`src/rtl/run_arbiter_if.sv`:
```
// run_arbiter_if: run-control handshake, host port, core port and data-memory
// port of the run arbiter. The slave modport is the arbiter's view. The master
// modport is the view of the surrounding system (host, core and memory).
interface run_arbiter_if #(
  parameter int AW = 8,
  parameter int DW = 8,
  parameter int CW = 16
);
  // Four-phase run handshake and run status
  logic          req;
  logic          done;
  logic          busy;
  logic          timeout;
  logic [CW-1:0] cycles;

  // Host access port
  logic          host_valid;
  logic          host_wr_en;
  logic [AW-1:0] host_addr;
  logic [DW-1:0] host_wdata;
  logic          host_ready;
  logic [DW-1:0] host_rdata;
  logic          host_rvalid;

  // Core port
  logic          core_rst;
  logic          core_done;
  logic          core_wr_en;
  logic [AW-1:0] core_addr;
  logic [DW-1:0] core_wdata;
  logic [DW-1:0] core_rdata;

  // Data-memory port (asynchronous read, synchronous write)
  logic          mem_wr_en;
  logic [AW-1:0] mem_addr;
  logic [DW-1:0] mem_wdata;
  logic [DW-1:0] mem_rdata;

  modport slave (
    input  req, host_valid, host_wr_en, host_addr, host_wdata,
           core_done, core_wr_en, core_addr, core_wdata, mem_rdata,
    output done, busy, timeout, cycles, host_ready, host_rdata, host_rvalid,
           core_rst, core_rdata, mem_wr_en, mem_addr, mem_wdata
  );

  modport master (
    output req, host_valid, host_wr_en, host_addr, host_wdata,
           core_done, core_wr_en, core_addr, core_wdata, mem_rdata,
    input  done, busy, timeout, cycles, host_ready, host_rdata, host_rvalid,
           core_rst, core_rdata, mem_wr_en, mem_addr, mem_wdata
  );
endinterface

```
`src/rtl/run_arbiter.sv`:
```
// run_arbiter: run controller and data-memory arbiter for the single-cycle core.
// Outside a run, the host owns the data memory. During a run, the core owns the
// memory and is held out of reset while the block counts cycles.
// Optional feature macro RUN_TIMEOUT_EN: when it is defined, a run also ends
// after MAX_CYCLES RUN cycles and timeout is raised. When it is undefined, a run
// ends only on core_done and the cycle counter saturates.
module run_arbiter #(
  parameter int AW         = 8,
  parameter int DW         = 8,
  parameter int CW         = 16,
  parameter int MAX_CYCLES = 1000
) (
  input  logic         clk,
  input  logic         reset,
  run_arbiter_if.slave bus
);

  typedef enum logic [1:0] {
    ST_IDLE   = 2'd0,
    ST_START  = 2'd1,
    ST_RUN    = 2'd2,
    ST_FINISH = 2'd3
  } state_t;

  state_t        r_state;
  state_t        w_nextState;
  logic [CW-1:0] r_cycles;
  logic [CW-1:0] w_cyclesInc;
  logic          r_timeout;
  logic [DW-1:0] r_hostRdata;
  logic          r_hostRvalid;

  logic          w_limitHit;
  logic          w_run;
  logic          w_done;
  logic          w_busy;
  logic          w_coreRst;
  logic          w_hostReady;
  logic          w_hostRead;
  logic          w_memWrEn;
  logic [AW-1:0] w_memAddr;
  logic [DW-1:0] w_memWdata;

`ifdef RUN_TIMEOUT_EN
  // The run is cut off on the edge that would make the count reach MAX_CYCLES.
  localparam logic [CW-1:0] LP_LIMIT = CW'(MAX_CYCLES - 1);
  assign w_limitHit  = (r_cycles == LP_LIMIT);
  assign w_cyclesInc = r_cycles + CW'(1);
`else
  // With no cycle limit the run never ends on its own, so the count must saturate.
  assign w_limitHit  = 1'b0;
  assign w_cyclesInc = (&r_cycles) ? r_cycles : r_cycles + CW'(1);
`endif

  // The limit must be nonzero and must fit in the cycle counter.
  assert property (@(posedge clk) (MAX_CYCLES >= 1) && (MAX_CYCLES <= (1 << CW) - 1));

  // State register. The reset is synchronous and active-low.
  always_ff @(posedge clk) begin
    if (!reset) r_state <= ST_IDLE;
    else        r_state <= w_nextState;
  end

  // Next-state logic and state-decoded control outputs.
  always_comb begin
    w_nextState = r_state;
    w_run       = 1'b0;
    w_done      = 1'b0;
    w_busy      = 1'b0;
    w_coreRst   = 1'b1;
    w_hostReady = 1'b0;
    case (r_state)
      ST_IDLE: begin
        w_hostReady = 1'b1;
        if (bus.req) w_nextState = ST_START;
      end
      ST_START: begin
        w_busy      = 1'b1;
        w_nextState = ST_RUN;
      end
      ST_RUN: begin
        w_busy    = 1'b1;
        w_run     = 1'b1;
        w_coreRst = 1'b0;
        if (bus.core_done || w_limitHit) w_nextState = ST_FINISH;
      end
      ST_FINISH: begin
        w_done      = 1'b1;
        w_hostReady = 1'b1;
        if (!bus.req) w_nextState = ST_IDLE;
      end
      default: w_nextState = ST_IDLE;
    endcase
  end

  // Cycle counter: cleared in START, counts each RUN edge, and holds otherwise.
  always_ff @(posedge clk) begin
    if (!reset)                  r_cycles <= '0;
    else if (r_state == ST_START) r_cycles <= '0;
    else if (r_state == ST_RUN)   r_cycles <= w_cyclesInc;
  end

  // Timeout flag: cleared in START, and set only when the limit ends the run.
  // If core_done arrives on the same edge, the run counts as a normal finish.
  always_ff @(posedge clk) begin
    if (!reset)                   r_timeout <= 1'b0;
    else if (r_state == ST_START) r_timeout <= 1'b0;
    else if (r_state == ST_RUN && !bus.core_done && w_limitHit) r_timeout <= 1'b1;
  end

  assign w_hostRead = bus.host_valid & ~bus.host_wr_en & w_hostReady;

  // Host read path: capture the memory word on the accepting edge and strobe rvalid for one cycle.
  always_ff @(posedge clk) begin
    if (!reset) begin
      r_hostRdata  <= '0;
      r_hostRvalid <= 1'b0;
    end else begin
      r_hostRvalid <= w_hostRead;
      if (w_hostRead) r_hostRdata <= bus.mem_rdata;
    end
  end

  // Memory ownership mux: the core drives memory only in RUN. Otherwise the host drives it.
  always_comb begin
    w_memAddr  = bus.host_addr;
    w_memWdata = bus.host_wdata;
    w_memWrEn  = bus.host_valid & bus.host_wr_en & w_hostReady;
    if (w_run) begin
      w_memAddr  = bus.core_addr;
      w_memWdata = bus.core_wdata;
      w_memWrEn  = bus.core_wr_en;
    end
  end

  assign bus.done        = w_done;
  assign bus.busy        = w_busy;
  assign bus.timeout     = r_timeout;
  assign bus.cycles      = r_cycles;
  assign bus.host_ready  = w_hostReady;
  assign bus.host_rdata  = r_hostRdata;
  assign bus.host_rvalid = r_hostRvalid;
  assign bus.core_rst    = w_coreRst;
  assign bus.core_rdata  = bus.mem_rdata;
  assign bus.mem_wr_en   = w_memWrEn;
  assign bus.mem_addr    = w_memAddr;
  assign bus.mem_wdata   = w_memWdata;

endmodule

```
`src/flat_wrapper.sv`:
```
// flat-port wrapper written by rule: the top's interface ports become plain ports
module run_arbiter_flat 
#(
  parameter int AW         = 8,
  parameter int DW         = 8,
  parameter int CW         = 16,
  parameter int MAX_CYCLES = 1000
)
  (clk, reset, bus_req, bus_host_valid, bus_host_wr_en, bus_host_addr, bus_host_wdata, bus_core_done, bus_core_wr_en, bus_core_addr, bus_core_wdata, bus_mem_rdata, bus_done, bus_busy, bus_timeout, bus_cycles, bus_host_ready, bus_host_rdata, bus_host_rvalid, bus_core_rst, bus_core_rdata, bus_mem_wr_en, bus_mem_addr, bus_mem_wdata);
  run_arbiter_if #(.AW(AW), .DW(DW), .CW(CW)) bus_i ();
  input  logic clk;
  input  logic reset;
  input wire logic [$bits(bus_i.req)-1:0] bus_req;
  input wire logic [$bits(bus_i.host_valid)-1:0] bus_host_valid;
  input wire logic [$bits(bus_i.host_wr_en)-1:0] bus_host_wr_en;
  input wire logic [$bits(bus_i.host_addr)-1:0] bus_host_addr;
  input wire logic [$bits(bus_i.host_wdata)-1:0] bus_host_wdata;
  input wire logic [$bits(bus_i.core_done)-1:0] bus_core_done;
  input wire logic [$bits(bus_i.core_wr_en)-1:0] bus_core_wr_en;
  input wire logic [$bits(bus_i.core_addr)-1:0] bus_core_addr;
  input wire logic [$bits(bus_i.core_wdata)-1:0] bus_core_wdata;
  input wire logic [$bits(bus_i.mem_rdata)-1:0] bus_mem_rdata;
  output wire logic [$bits(bus_i.done)-1:0] bus_done;
  output wire logic [$bits(bus_i.busy)-1:0] bus_busy;
  output wire logic [$bits(bus_i.timeout)-1:0] bus_timeout;
  output wire logic [$bits(bus_i.cycles)-1:0] bus_cycles;
  output wire logic [$bits(bus_i.host_ready)-1:0] bus_host_ready;
  output wire logic [$bits(bus_i.host_rdata)-1:0] bus_host_rdata;
  output wire logic [$bits(bus_i.host_rvalid)-1:0] bus_host_rvalid;
  output wire logic [$bits(bus_i.core_rst)-1:0] bus_core_rst;
  output wire logic [$bits(bus_i.core_rdata)-1:0] bus_core_rdata;
  output wire logic [$bits(bus_i.mem_wr_en)-1:0] bus_mem_wr_en;
  output wire logic [$bits(bus_i.mem_addr)-1:0] bus_mem_addr;
  output wire logic [$bits(bus_i.mem_wdata)-1:0] bus_mem_wdata;
  assign bus_i.req = bus_req;
  assign bus_i.host_valid = bus_host_valid;
  assign bus_i.host_wr_en = bus_host_wr_en;
  assign bus_i.host_addr = bus_host_addr;
  assign bus_i.host_wdata = bus_host_wdata;
  assign bus_i.core_done = bus_core_done;
  assign bus_i.core_wr_en = bus_core_wr_en;
  assign bus_i.core_addr = bus_core_addr;
  assign bus_i.core_wdata = bus_core_wdata;
  assign bus_i.mem_rdata = bus_mem_rdata;
  assign bus_done = bus_i.done;
  assign bus_busy = bus_i.busy;
  assign bus_timeout = bus_i.timeout;
  assign bus_cycles = bus_i.cycles;
  assign bus_host_ready = bus_i.host_ready;
  assign bus_host_rdata = bus_i.host_rdata;
  assign bus_host_rvalid = bus_i.host_rvalid;
  assign bus_core_rst = bus_i.core_rst;
  assign bus_core_rdata = bus_i.core_rdata;
  assign bus_mem_wr_en = bus_i.mem_wr_en;
  assign bus_mem_addr = bus_i.mem_addr;
  assign bus_mem_wdata = bus_i.mem_wdata;
  run_arbiter #(.AW(AW), .DW(DW), .CW(CW), .MAX_CYCLES(MAX_CYCLES)) u_core (.clk(clk), .reset(reset), .bus(bus_i));
endmodule
```
`config.mk`:
```
export PLATFORM = asap7
export DESIGN_NAME = run_arbiter_flat
export DESIGN_NICKNAME = d
export VERILOG_FILES = /design/src/rtl/run_arbiter_if.sv /design/src/rtl/run_arbiter.sv /design/src/flat_wrapper.sv
export SDC_FILE = /design/constraint.sdc
export NUM_CORES = 1
export LEC_CHECK = 0
export BUFFER_PORTS_ARGS = -buffer_cell BUFx2_ASAP7_75t_R
export CELL_PAD_IN_SITES_DETAIL_PLACEMENT = 1
export CELL_PAD_IN_SITES_GLOBAL_PLACEMENT = 2
export CORE_ASPECT_RATIO = 0.6
export CORE_UTILIZATION = 27
export CORNER = BC
export DETAILED_ROUTE_END_ITERATION = 8
export PLACE_DENSITY_LB_ADDON = 0.1
export SYNTH_ARGS = -nofsm -noshare
export SYNTH_HDL_FRONTEND = slang
export SYNTH_SLANG_ARGS = --single-unit
```
`constraint.sdc`:
```
# times in ps, capacitances in fF
create_clock -name clk -period 240 [get_ports clk]
set_clock_uncertainty 10 [all_clocks]
set_input_delay 72 -clock clk [delete_from_list [all_inputs] [get_ports clk]]
set_output_delay 72 -clock clk [all_outputs]
set_load 2 [all_outputs]
```
Word level (Yosys, flattened, before mapping)
Cells that the tools add are included.

cells by class
  add/sub/neg operators = 1
  eq/ne operators = 6
  multiplexer cells = 12
  bitwise gates (word level) = 7
  reductions and logical operators = 7

operators by type and width
  kind                                                 number
  adder 16 x 1 -> 16 bit, second input constant        1
  two-way mux 8 bit                                    2
  AND reduction 16 bit                                 1
  case mux 2 bit (4 select lines)                      1
  two-way mux 1 bit                                    6
  two-way mux 2 bit                                    3
  inequality test 2 bit, second input constant         3
  OR reduction 2 bit                                   3
  AND 1 bit                                            4
  equality test 2 bit, second input constant           2
  NOT 1 bit                                            3
  AND reduction 3 bit                                  1
  equality test 2 x 1 -> 1 bit, second input constant  1
  logical NOT 2 bit                                    1
  AND reduction 2 bit                                  1

storage, ports and cells
  register bits after elaboration = 27
  input bits = 47
  output and inout bits = 55
  logic and storage cells = 37

Depth between registers and ports, before layout
Gate-level depths: netlist (run 1).

  depth after elaboration = 5
  depth in mapped cells = 7
  mapped depth without buffers = 4

Worst setup path before layout (run 1)
Ideal clock, no wire load.

  path type = reg2out
  start point = register u_core.r_state[1]
  end point = output port bus_mem_addr[5]
  arrival = 161.2 ps
  setup slack = -3.2 ps
  cell stages (with the launch flop) = 7
  path through = DFFHQNx1 > BUFx2 > INVx1 > AND2x2 > INVx1 > BUFx2 > AO21x1

on the way
  longest elaborated chain between the ends = 3

ends and longest elaborated chain
  what                      RTL line            source
  start: declaration        run_arbiter.sv:25   state_t r_state;
  start signal: assignment  run_arbiter.sv:61   else r_state <= w_nextState;
  equality test 2 bit       run_arbiter.sv:72   case (r_state)
  two-way mux 1 bit         run_arbiter.sv:72
  two-way mux 8 bit         run_arbiter.sv:129  if (w_run) begin
  end: declaration          flat_wrapper.sv:33  output wire logic [$bits(bus_i.mem_addr)-1:0] bus_mem_addr;

No other way between the ends.

Worst setup path after layout (run 1)
  start point = register u_core.r_state[1]
  end point = output port bus_mem_wdata[7]

on the way
  longest elaborated chain between the ends = 3

ends and longest elaborated chain
  what                 RTL line            source
  equality test 2 bit  run_arbiter.sv:72
  two-way mux 1 bit    run_arbiter.sv:72
  two-way mux 8 bit    run_arbiter.sv:129
  end: declaration     flat_wrapper.sv:34  output wire logic [$bits(bus_i.mem_wdata)-1:0] bus_mem_wdata;

No other way between the ends.

==> metrics, run 1 <==
status=finished with violations; failing checks=negative setup slack; wire length on M2=325 um; routed wl M3=261 um; largest net degree at the start of global routing=26; worst-path maximum fanout=25; Slew @ Worst Pin=65.72 ps; Final #Nets=362; area fraction of the dominant cell type after synthesis=30.93%; Total GRT Usage=6.313%; gp weighted congestion=0.5373; share of cells above drive strength 1=51.27%; global-route wire length before repair=1126 um; H-Tree Depth=1; vias in the first global route=2318; clock tree buffer depth=2; Ant. Diodes=0; kind of critical path=reg -> out; FFs w/ async S/R, synth=0%; Hold Buf Count CTS=0; Root Driver=BUFx4; Die Height=9.521 um; worst ir drop on vdd=0.003966 V; unrepaired setup endpoints after global routing=true; P_leak=22.65 nW; Synth cell types=33; fin. max-slew vios=0; type of origin of the critical path=flop; Setup crit end kind=primary output; TritonRoute pass-1 iters=3; worst path required time=158 ps; Netlist Area Pre-Place=25.46 um2; YS warnings=1; sequential area share after synthesis=30.93%; Core ar.=90.94 um2; HPWL after DPL=575.2 um; Area Overhead vs Synth=38.03%; synthesized flop and latch total=27; top post-synthesis cells by count=INVx1 (33), DFFHQNx1 (27), AO21x1 (26), AND3x1 (24), BUFx2 (20); Post-Route WL=721 um; CP Cell Sequence=INVx2 -> BUFx12f -> AND3x1 -> AO21x1 -> BUFx2; clk sinks=27; Highest Clock Rate=3.967 GHz; die area=138.4 um2; Tmin final=252.1 ps; Synthesized Nets=268; # DRC=0; final setup fails=19; CP top delay family=flip-flops; worst hold slack=28.17 ps; worst skew pair latency=43 ps; Antenna Nets Post-Route=0; I/O pin cnt=102; final setup margin=-12.10 ps; clk slew on worst S/H paths=23 ps; Finished Core Util=38.64%; cells after synthesis=221; Slowest cell on crit path=DFFHQNx1; top cells by area, synth=DFFHQNx1 (31%), AO21x1 (8.9%), AND3x1 (8.2%), OA211x2 (6.4%), BUFx2 (5.7%); worst path arrival time=170 ps; cell with the most instances after synthesis=INVx1; Slew HR=79.46%; CTS Buf Count=3; synthesized area per cell=0.1152 um2; vias per cell=6.266; area post-placement=33.02 um2; pwr/cell area=13450 nW/um2; # rows=27; Hold/Removal Path Class=reg -> reg; WL/cell=1.959 um; vias=2306; Final Cell Area=35.14 um2; DR iter-0 viols=57; initial core utilization=27.99%; routed wl M4=86 um; port buffer count=100; grt total ovfl=0; cell taking the most area after synthesis=DFFHQNx1; CTS tree=done; Hold Violations, Final=0; Crit path buffers/inverters=3; Main synth FF type=DFFHQNx1; MaxCap Viol Count=0; Crit path largest cell delay=45 ps; Design Power=0.4725 mW; DIE WIDTH=14.54 um; period utilisation layout=105.0%
-- flip-flops by register name, summed over array words and instances (netlist names) --
name / count
u_core.bus.host_rvalid: 1
u_core.bus.host_rdata: 8
u_core.bus.cycles: 16
u_core.r_state: 2
-- cell usage in the layout, fill, tap and decap left out, types with 2 or more instances in the layout --
| master | instances |
|---|---|
| AO21x1 | 26 |
| INVx2 | 2 |
| DFFHQNx1 | 26 |
| BUFx6f | 4 |
| AO31x2 | 3 |
| OR4x1 | 4 |
| AND3x1 | 24 |
| BUFx3 | 27 |
| BUFx4 | 3 |
| NOR2x1 | 5 |
| OR4x2 | 2 |
| AND5x1 | 5 |
| AND4x1 | 2 |
| BUFx2 | 81 |
| NAND2x1 | 10 |
| OA211x2 | 14 |
| NOR3x1 | 4 |
| AND2x2 | 6 |
| OAI21x1 | 2 |
| INVx1 | 30 |
| OR3x1 | 9 |
| OA21x2 | 6 |
-- report_power, final --
part           total [mW]  internal [mW]  switching (mW)
clock               0.144         0.0856          0.0585
combinational       0.144         0.0799          0.0645
sequential          0.184          0.178         0.00578
total               0.473          0.344           0.129
-- kinds of logic after synthesis --
| kind of cell | count (synthesis) | share of synthesized area [%] |
|---|---|---|
| simple gates | 77 | 29.38 |
| buf+inv | 58 | 13.57 |
| compound gates | 57 | 25.32 |
| flops | 27 | 30.93 |
| xor+xnor | 1 | 0.6300 |
| other cells | 1 | 0.1718 |
-- cell type report --
type,count,area [um2]
well taps,54,1.575
multi-input cells,135,14.14
clock buffers,4,0.7436
inverters,33,1.516
flip-flops and latches,27,7.888
repair buffers,114,9.229
tie cells,1,0.04374
fillers,602,55.80
-- final timing paths --
path,startpoint,to,slack (ps),cells after the start
hold reg to reg,u_core.bus.cycles[15]$_SDFFE_PP0P_,u_core.bus.cycles[15]$_SDFFE_PP0P_,28,1
setup reg to reg,u_core.bus.cycles[8]$_SDFFE_PP0P_,u_core.bus.cycles[1]$_SDFFE_PP0P_,35,4
hold / removal,u_core.bus.cycles[15]$_SDFFE_PP0P_,u_core.bus.cycles[15]$_SDFFE_PP0P_,28,1
setup / recovery,u_core.r_state[1]$_SDFFE_PN0P_,bus_mem_wdata[7],-12,5
-- metal layers --
layer	track usage [%]	up-vias	part of all wire, %
M1	-	940	-
M2	15.33	1184	45
M3	9.495	133	36
M4	4.037	49	12
M5	2.313	0	6.5
M6	0	0	0
M7	0	-	0
-- through the flow --
step / setup WS (ps) / instances / setup TNS, ps
after global placement: 16.11 / 358 / 0
after CTS: -10.69 / 366 / -181.2
after global routing: -16.05 / 368 / -271.7
after detailed placement: 15.08 / 358 / 0
final: -12.10 / 368 / -184.1
after floorplan: 7.515 / 221 / 0
-- what timing repair did --
item | 4_1_cts | 5_1_grt
resized for setup | 34 | 4
cloned | 2 | 0
setup buffers | 2 | 2
pin swaps | 2 | 8
setup endpoints to repair | 20 | 20
(Power assumes the default switching activity.)
==> run 2: changes to the inputs <==
Settings changed: ABC_AREA set to 1.
==> run 2 against run 1 <==
Compared with the run above: the flow still finishes with violations (negative setup slack); register-to-register slack worse by 19 ps; combinational power is 30% higher; synthesized cell count is 15% higher; largest cell class unchanged; largest power group is now combinational cells; die area is 8.6% higher; highest routed layer unchanged; final area is 7.1% higher.
==> metrics, run 2 <==
status=finished with violations (unchanged); failing checks=negative setup slack (unchanged); vias per cell=5.936 (was 6.266); grt total ovfl=0 (unchanged); worst-path maximum fanout=4 (was 25); routed wl M4=84 um (was 86 um); gp weighted congestion=0.5529 (was 0.5373); Highest Clock Rate=3.937 GHz (was 3.967 GHz); max reg flops=16 (unchanged); # rows=28 (was 27); largest family of logic cells by synthesized area=simple AND/OR/NAND/NOR gates (unchanged); Post-Route WL=792 um (was 721 um); Simple-Gate Fraction of Synth Area=35.22% (was 29.38%); kind of critical path=reg -> out (unchanged); synthesized area per cell=0.1102 um2 (was 0.1152 um2); initial core utilization=28.34% (was 27.99%); area fraction of the dominant cell type after synthesis=28.01% (was 30.93%); most common cell after layout, fill and taps aside=BUFx2 (unchanged); DR iter-0 viols=28 (was 57); Ant. Diodes=0 (unchanged); largest net degree at the start of global routing=21 (was 26); Setup crit end kind=primary output (unchanged); sequential area share after synthesis=28.01% (was 30.93%); global-route wire length before repair=1175 um (was 1126 um); XOR/XNOR Fraction of Synth Area=0.5705% (was 0.6300%); Hold Buf Count CTS=0 (unchanged); top cells by area, synth=DFFHQNx1 (28%), NOR2x1 (11%), AO21x1 (7.5%), NAND2x1 (7.5%), AOI21x1 (7.1%) (was DFFHQNx1 (31%), AO21x1 (8.9%), AND3x1 (8.2%), OA211x2 (6.4%), BUFx2 (5.7%)); YS warnings=1 (unchanged); # DRC=0 (unchanged); Area Overhead vs Synth=33.82% (was 38.03%); FFs w/ async S/R, synth=0% (unchanged); Core ar.=99.20 um2 (was 90.94 um2); setup slack, reg-to-reg=16 ps (was 35 ps); Inst Count DP=399 (was 358); worst path arrival time=172 ps (was 170 ps); Slew HR=73.69% (was 79.46%); port buffer count=100 (unchanged); most frequent cells in the layout=BUFx2 (81), NOR2x1 (35), INVx1 (35), DFFHQNx1 (27), BUFx3 (26) (was BUFx2 (81), INVx1 (30), BUFx3 (27), AO21x1 (26), DFFHQNx1 (26)); adder-cell area share of the yosys netlist=0% (unchanged); pwr/cell area=12450 nW/um2 (was 13450 nW/um2); type of origin of the critical path=flop (unchanged); Netlist Area Pre-Place=28.11 um2 (was 25.46 um2); wire length on M2=378 um (was 325 um); Total GRT Usage=6.312% (was 6.313%); vias in the first global route=2298 (was 2318); cell taking the most area after synthesis=DFFHQNx1 (unchanged); P_leak=22.52 nW (was 22.65 nW); worst ir drop on vdd=0.003330 V (was 0.003966 V); share of cells above drive strength 1=44.89% (was 51.27%); final setup fails=19 (unchanged); Hold Violations, Final=0 (unchanged); clk slew on worst S/H paths=25 ps (was 23 ps); Root Driver=BUFx4 (unchanged); Antenna Nets Post-Route=0 (unchanged); Final #Nets=400 (was 362); H-Tree Depth=1 (unchanged); routed wl M3=288 um (was 261 um); clock tree buffer depth=2 (unchanged); Main synth FF type=DFFHQNx1 (unchanged); HPWL after DPL=649.5 um (was 575.2 um); Die Height=9.903 um (was 9.521 um); top post-synthesis cells by count=INVx1 (38), NOR2x1 (35), DFFHQNx1 (27), AO21x1 (24), NAND2x1 (24) (was INVx1 (33), DFFHQNx1 (27), AO21x1 (26), AND3x1 (24), BUFx2 (20)); vias=2422 (was 2306); Hold/Removal Path Class=reg -> reg (unchanged); WL/cell=1.941 um (was 1.959 um); CTS tree=done (unchanged); Synth cell types=24 (was 33); worst path required time=158 ps (about the same); period utilisation layout=105.8% (was 105.0%); cells after synthesis=255 (was 221); worst skew pair latency=44 ps (was 43 ps); Tmin final=254.0 ps (was 252.1 ps); die area=150.2 um2 (was 138.4 um2); DIE WIDTH=15.17 um (was 14.54 um); CTS Buf Count=3 (unchanged); Synthesized Nets=302 (was 268); synthesized flop and latch total=27 (unchanged); final setup TNS=-223.3 ps (was -184.1 ps); I/O pin cnt=102 (unchanged); Slew @ Worst Pin=84.20 ps (was 65.72 ps); MaxCap Viol Count=0 (unchanged); final setup margin=-14.02 ps (was -12.10 ps); worst hold slack=31.97 ps (was 28.17 ps); fin. max-slew vios=0 (unchanged); fillcell total=685 (was 602); unrepaired setup endpoints after global routing=true (unchanged); compound-cell area share of the yosys netlist=24.38% (was 25.32%); TritonRoute pass-1 iters=2 (was 3); clk sinks=27 (unchanged); Post-Layout Cell Count=408 (was 368); cell with the most instances after synthesis=INVx1 (unchanged)
[run 2: changes by cell type after synthesis, moves of 7 or more]
cell     delta
OR3x1       -9
NOR2x2      +7
OA21x2     +12
AOI21x1    +16
OA211x2    -14
AND3x1      -7
NAND2x1    +14
NOR2x1     +30
[run 2: final timing paths]
kind,endpoint,startpoint,cells after the start
hold reg to reg,u_core.bus.cycles[15]$_SDFFE_PP0P_,u_core.bus.cycles[15]$_SDFFE_PP0P_,1
hold / removal,u_core.bus.cycles[15]$_SDFFE_PP0P_,u_core.bus.cycles[15]$_SDFFE_PP0P_,1
setup / recovery,bus_mem_wr_en,u_core.r_state[1]$_SDFFE_PN0P_,5
setup reg to reg,u_core.bus.cycles[9]$_SDFFE_PP0P_,u_core.bus.cycles[0]$_SDFFE_PP0P_,6
[run 2: where the power goes]
group          switching [mW]  internal, mW  leakage (nW)
Sequential            0.00431         0.180          4.43
Clock                  0.0625        0.0346         0.326
Combinational          0.0911        0.0959          17.8
[run 2: cells by family after synthesis]
| group | count (synthesis) |
|---|---|
| buf+inv | 59 |
| flops | 27 |
| compound gates | 67 |
| other cells | 1 |
| simple gates | 100 |
| xor+xnor | 1 |
[run 2: per-stage QoR]
stage | util, % | setup slack, ps | cell area, um2 | total power, mW
after floorplan | - | 23.60 | 28.11 | 0.3000
after global placement | 36.43 | 19.13 | 36.14 | 0.3566
after detailed placement | 36.43 | 16.11 | 36.14 | 0.3566
after CTS | 37.67 | -13.08 | 37.37 | 0.4673
after global routing | 37.92 | -20.20 | 37.62 | 0.4851
final | 37.92 | -14.02 | 37.62 | 0.4685
[run 2: repair_timing]
action,CTS,global route
setup endpoints to repair,20,20
setup buffers,4,1
pin swaps,9,9
gates resized for setup,25,6
[run 2: worst max-delay path, cell delays in order, from the launching register on]
cell,delay (ps)
DFFHQNx1,44
INVx2,14
NOR2x1,18
NOR2x2,14
AO32x1,22
BUFx2,16
[run 2: cell type report]
cell class / instances / area, um2 / share of cell area, %
Multi-Input combinational cell: 168 / 16.97 / 45.12
Inverter: 41 / 1.910 / 5.078
Tap cell: 56 / 1.633 / 4.341
Sequential cell: 27 / 7.873 / 20.93
Tie cell: 1 / 0.04374 / 0.1163
Clock inverter: 1 / 0.1166 / 0.3101
Timing Repair Buffer: 111 / 8.763 / 23.29
Clock buffer: 3 / 0.3062 / 0.8140
[run 2: routing by layer]
metal	vias to the layer above	track usage, %	share of wire [%]
M3	131	10.20	36
M7	-	0	0
M2	1246	15.53	48
M6	0	0	0
M5	0	1.817	5.1
M4	54	3.590	11
M1	991	-	-
==> run 3: changes to the inputs <==
Settings changed: CELL_PAD_IN_SITES_DETAIL_PLACEMENT 1 to 0, CELL_PAD_IN_SITES_GLOBAL_PLACEMENT 2 to 1, CORE_UTILIZATION 27 to 35.
==> run 3 against run 2 <==
Compared with the run above: the run still ends with negative setup slack unresolved; sequential power about the same; via count decreased by 1.3%; final cell count decreased by 1.2%; setup slack got worse by 0.050 ps; sequential cell count unchanged; critical path type unchanged.
==> metrics, run 3 (synthesized netlist as in run 2, its figures left out) <==
status=finished with violations (unchanged); failing checks=negative setup slack (unchanged); TritonRoute pass-1 iters=2 (unchanged); Post-Layout Cell Count=403 (was 408); unrepaired setup endpoints after global routing=true (unchanged); Hold Buf Count CTS=0 (unchanged); Post-Route WL=669 um (was 792 um); area of the multi-input gates=17.03 um2 (was 16.97 um2); CTS tree=done (unchanged); vias in the first global route=2222 (was 2298); max reg flops=16 (unchanged); worst path required time=158 ps (about the same); period utilisation layout=105.9% (was 105.8%); CTS Buf Count=3 (unchanged); Tmin final=254.1 ps (was 254.0 ps); worst skew pair latency=43 ps (was 44 ps); clock tree buffer depth=2 (unchanged); Slew @ Worst Pin=50.82 ps (was 84.20 ps); most frequent cells in the layout=BUFx2 (82), INVx1 (36), NOR2x1 (34), BUFx3 (27), DFFHQNx1 (26) (was BUFx2 (81), NOR2x1 (35), INVx1 (35), DFFHQNx1 (27), BUFx3 (26)); die area=121.3 um2 (was 150.2 um2); Finished Core Util=48.28% (was 37.92%); HPWL after DPL=557 um (was 649.5 um); MaxCap Viol Count=0 (unchanged); clk sinks=27 (unchanged); Die Height=8.941 um (was 9.903 um); Antenna Nets Post-Route=0 (unchanged); Root Driver=BUFx4 (unchanged); H-Tree Depth=1 (unchanged); Final Cell Area=37.49 um2 (was 37.62 um2); DIE WIDTH=13.57 um (was 15.17 um); routed wl M4=77 um (was 84 um); wire length on M2=308 um (was 378 um); setup slack at placement=14.83 ps (was 16.11 ps); grt total ovfl=0 (unchanged); largest net degree at the start of global routing=21 (unchanged); routed wl M3=233 um (was 288 um); worst ir drop on vdd=0.003472 V (was 0.003330 V); Design Power=0.4631 mW (was 0.4685 mW); # DRC=0 (unchanged); vias=2391 (was 2422); Reg area=7.888 um2 (was 7.873 um2); gp weighted congestion=0.5419 (was 0.5529); Crit path largest cell delay=56 ps (was 44 ps); Setup crit end kind=primary output (unchanged); worst path arrival time=172 ps (about the same); vias per cell=5.933 (was 5.936); Area Overhead vs Synth=33.35% (was 33.82%); Final #Nets=401 (was 400); Total GRT Usage=6.757% (was 6.312%); initial core utilization=36.21% (was 28.34%); Slew HR=84.12% (was 73.69%); P_leak=22.58 nW (was 22.52 nW); worst hold slack=32.92 ps (was 31.97 ps); pwr/cell area=12350 nW/um2 (was 12450 nW/um2); Ant. Diodes=0 (unchanged); final setup margin=-14.07 ps (was -14.02 ps); Hold/Removal Path Class=reg -> reg (unchanged); Core ar.=77.64 um2 (was 99.20 um2); Inst Count DP=395 (was 399); type of origin of the critical path=flop (unchanged); fillcell total=441 (was 685); most common cell after layout, fill and taps aside=BUFx2 (unchanged); I/O pin cnt=102 (unchanged); fin. max-slew vios=0 (unchanged); port buffer count=100 (unchanged); final setup fails=18 (was 19); worst-path maximum fanout=14 (was 4); area post-placement=36.14 um2 (unchanged); final setup TNS=-220.7 ps (was -223.3 ps); share of cells above drive strength 1=45.33% (was 44.89%); WL/cell=1.660 um (was 1.941 um); CP Cell Sequence=BUFx4f -> AND3x1 -> AO21x1 -> BUFx2 (was INVx2 -> NOR2x1 -> NOR2x2 -> AO32x1 -> BUFx2); DR iter-0 viols=33 (was 28); global-route wire length before repair=1034 um (was 1175 um); kind of critical path=reg -> out (unchanged); Highest Clock Rate=3.936 GHz (was 3.937 GHz); Slowest cell on crit path=DFFHQNx2 (was DFFHQNx1); clk slew on worst S/H paths=23 ps (was 25 ps); # rows=25 (was 28); Hold Violations, Final=0 (unchanged)
-- run 3: cell types whose count changed in the layout (fill, tap and decap cells not counted), sizes merged --
cell,before,now
BUF,114,115
-- run 3: area by class of cell --
type / count / share of cell area [%]
multi-input cells: 168 / 45.43
repair buffers: 112 / 23.34
flip-flops and latches: 27 / 21.04
inverters: 41 / 5.056
well taps: 50 / 3.890
clock buffers: 3 / 0.8168
clock inverters: 1 / 0.3112
tie cells: 1 / 0.1167
-- run 3: critical path, delay by kind of cell, from the launching register on --
kind            cells  cell delay, ps
compound gates      1              15
buf+inv             2              40
flops               1              56
simple gates        1              15
-- run 3: per-layer routing --
metal	vias up	share of wire [%]	global-route usage [%]
M6	0	0	0
M2	1193	46	17.02
M7	-	0	0
M5	0	7.3	2.160
M4	61	12	3.929
M3	144	35	10.24
M1	993	-	-
-- run 3: power by group --
part	internal, mW	switching [mW]	leakage [nW]
clock network	0.0346	0.0621	0.326
logic	0.0926	0.0888	17.8
registers	0.180	0.00472	4.47
total	0.307	0.156	22.6
-- run 3: repair_timing --
item / in CTS / in global routing
endpoints found under the setup margin: 20 / 20
setup buffers: 4 / 0
pin swaps: 5 / 7
gates resized for setup: 16 / 13
gates cloned: 0 / 0
-- run 3: path summary, 6_finish.rpt --
check                                           from                                  to  slack [ps]  cells after the start
setup / recovery      u_core.r_state[0]$_SDFFE_PN0P_                     bus_mem_addr[1]         -14                      4
hold / removal    u_core.bus.cycles[15]$_SDFFE_PP0P_  u_core.bus.cycles[15]$_SDFFE_PP0P_          33                      1
setup reg to reg   u_core.bus.cycles[0]$_SDFFE_PP0P_  u_core.bus.cycles[10]$_SDFFE_PP0P_          37                      7
hold reg to reg   u_core.bus.cycles[15]$_SDFFE_PP0P_  u_core.bus.cycles[15]$_SDFFE_PP0P_          33                      1
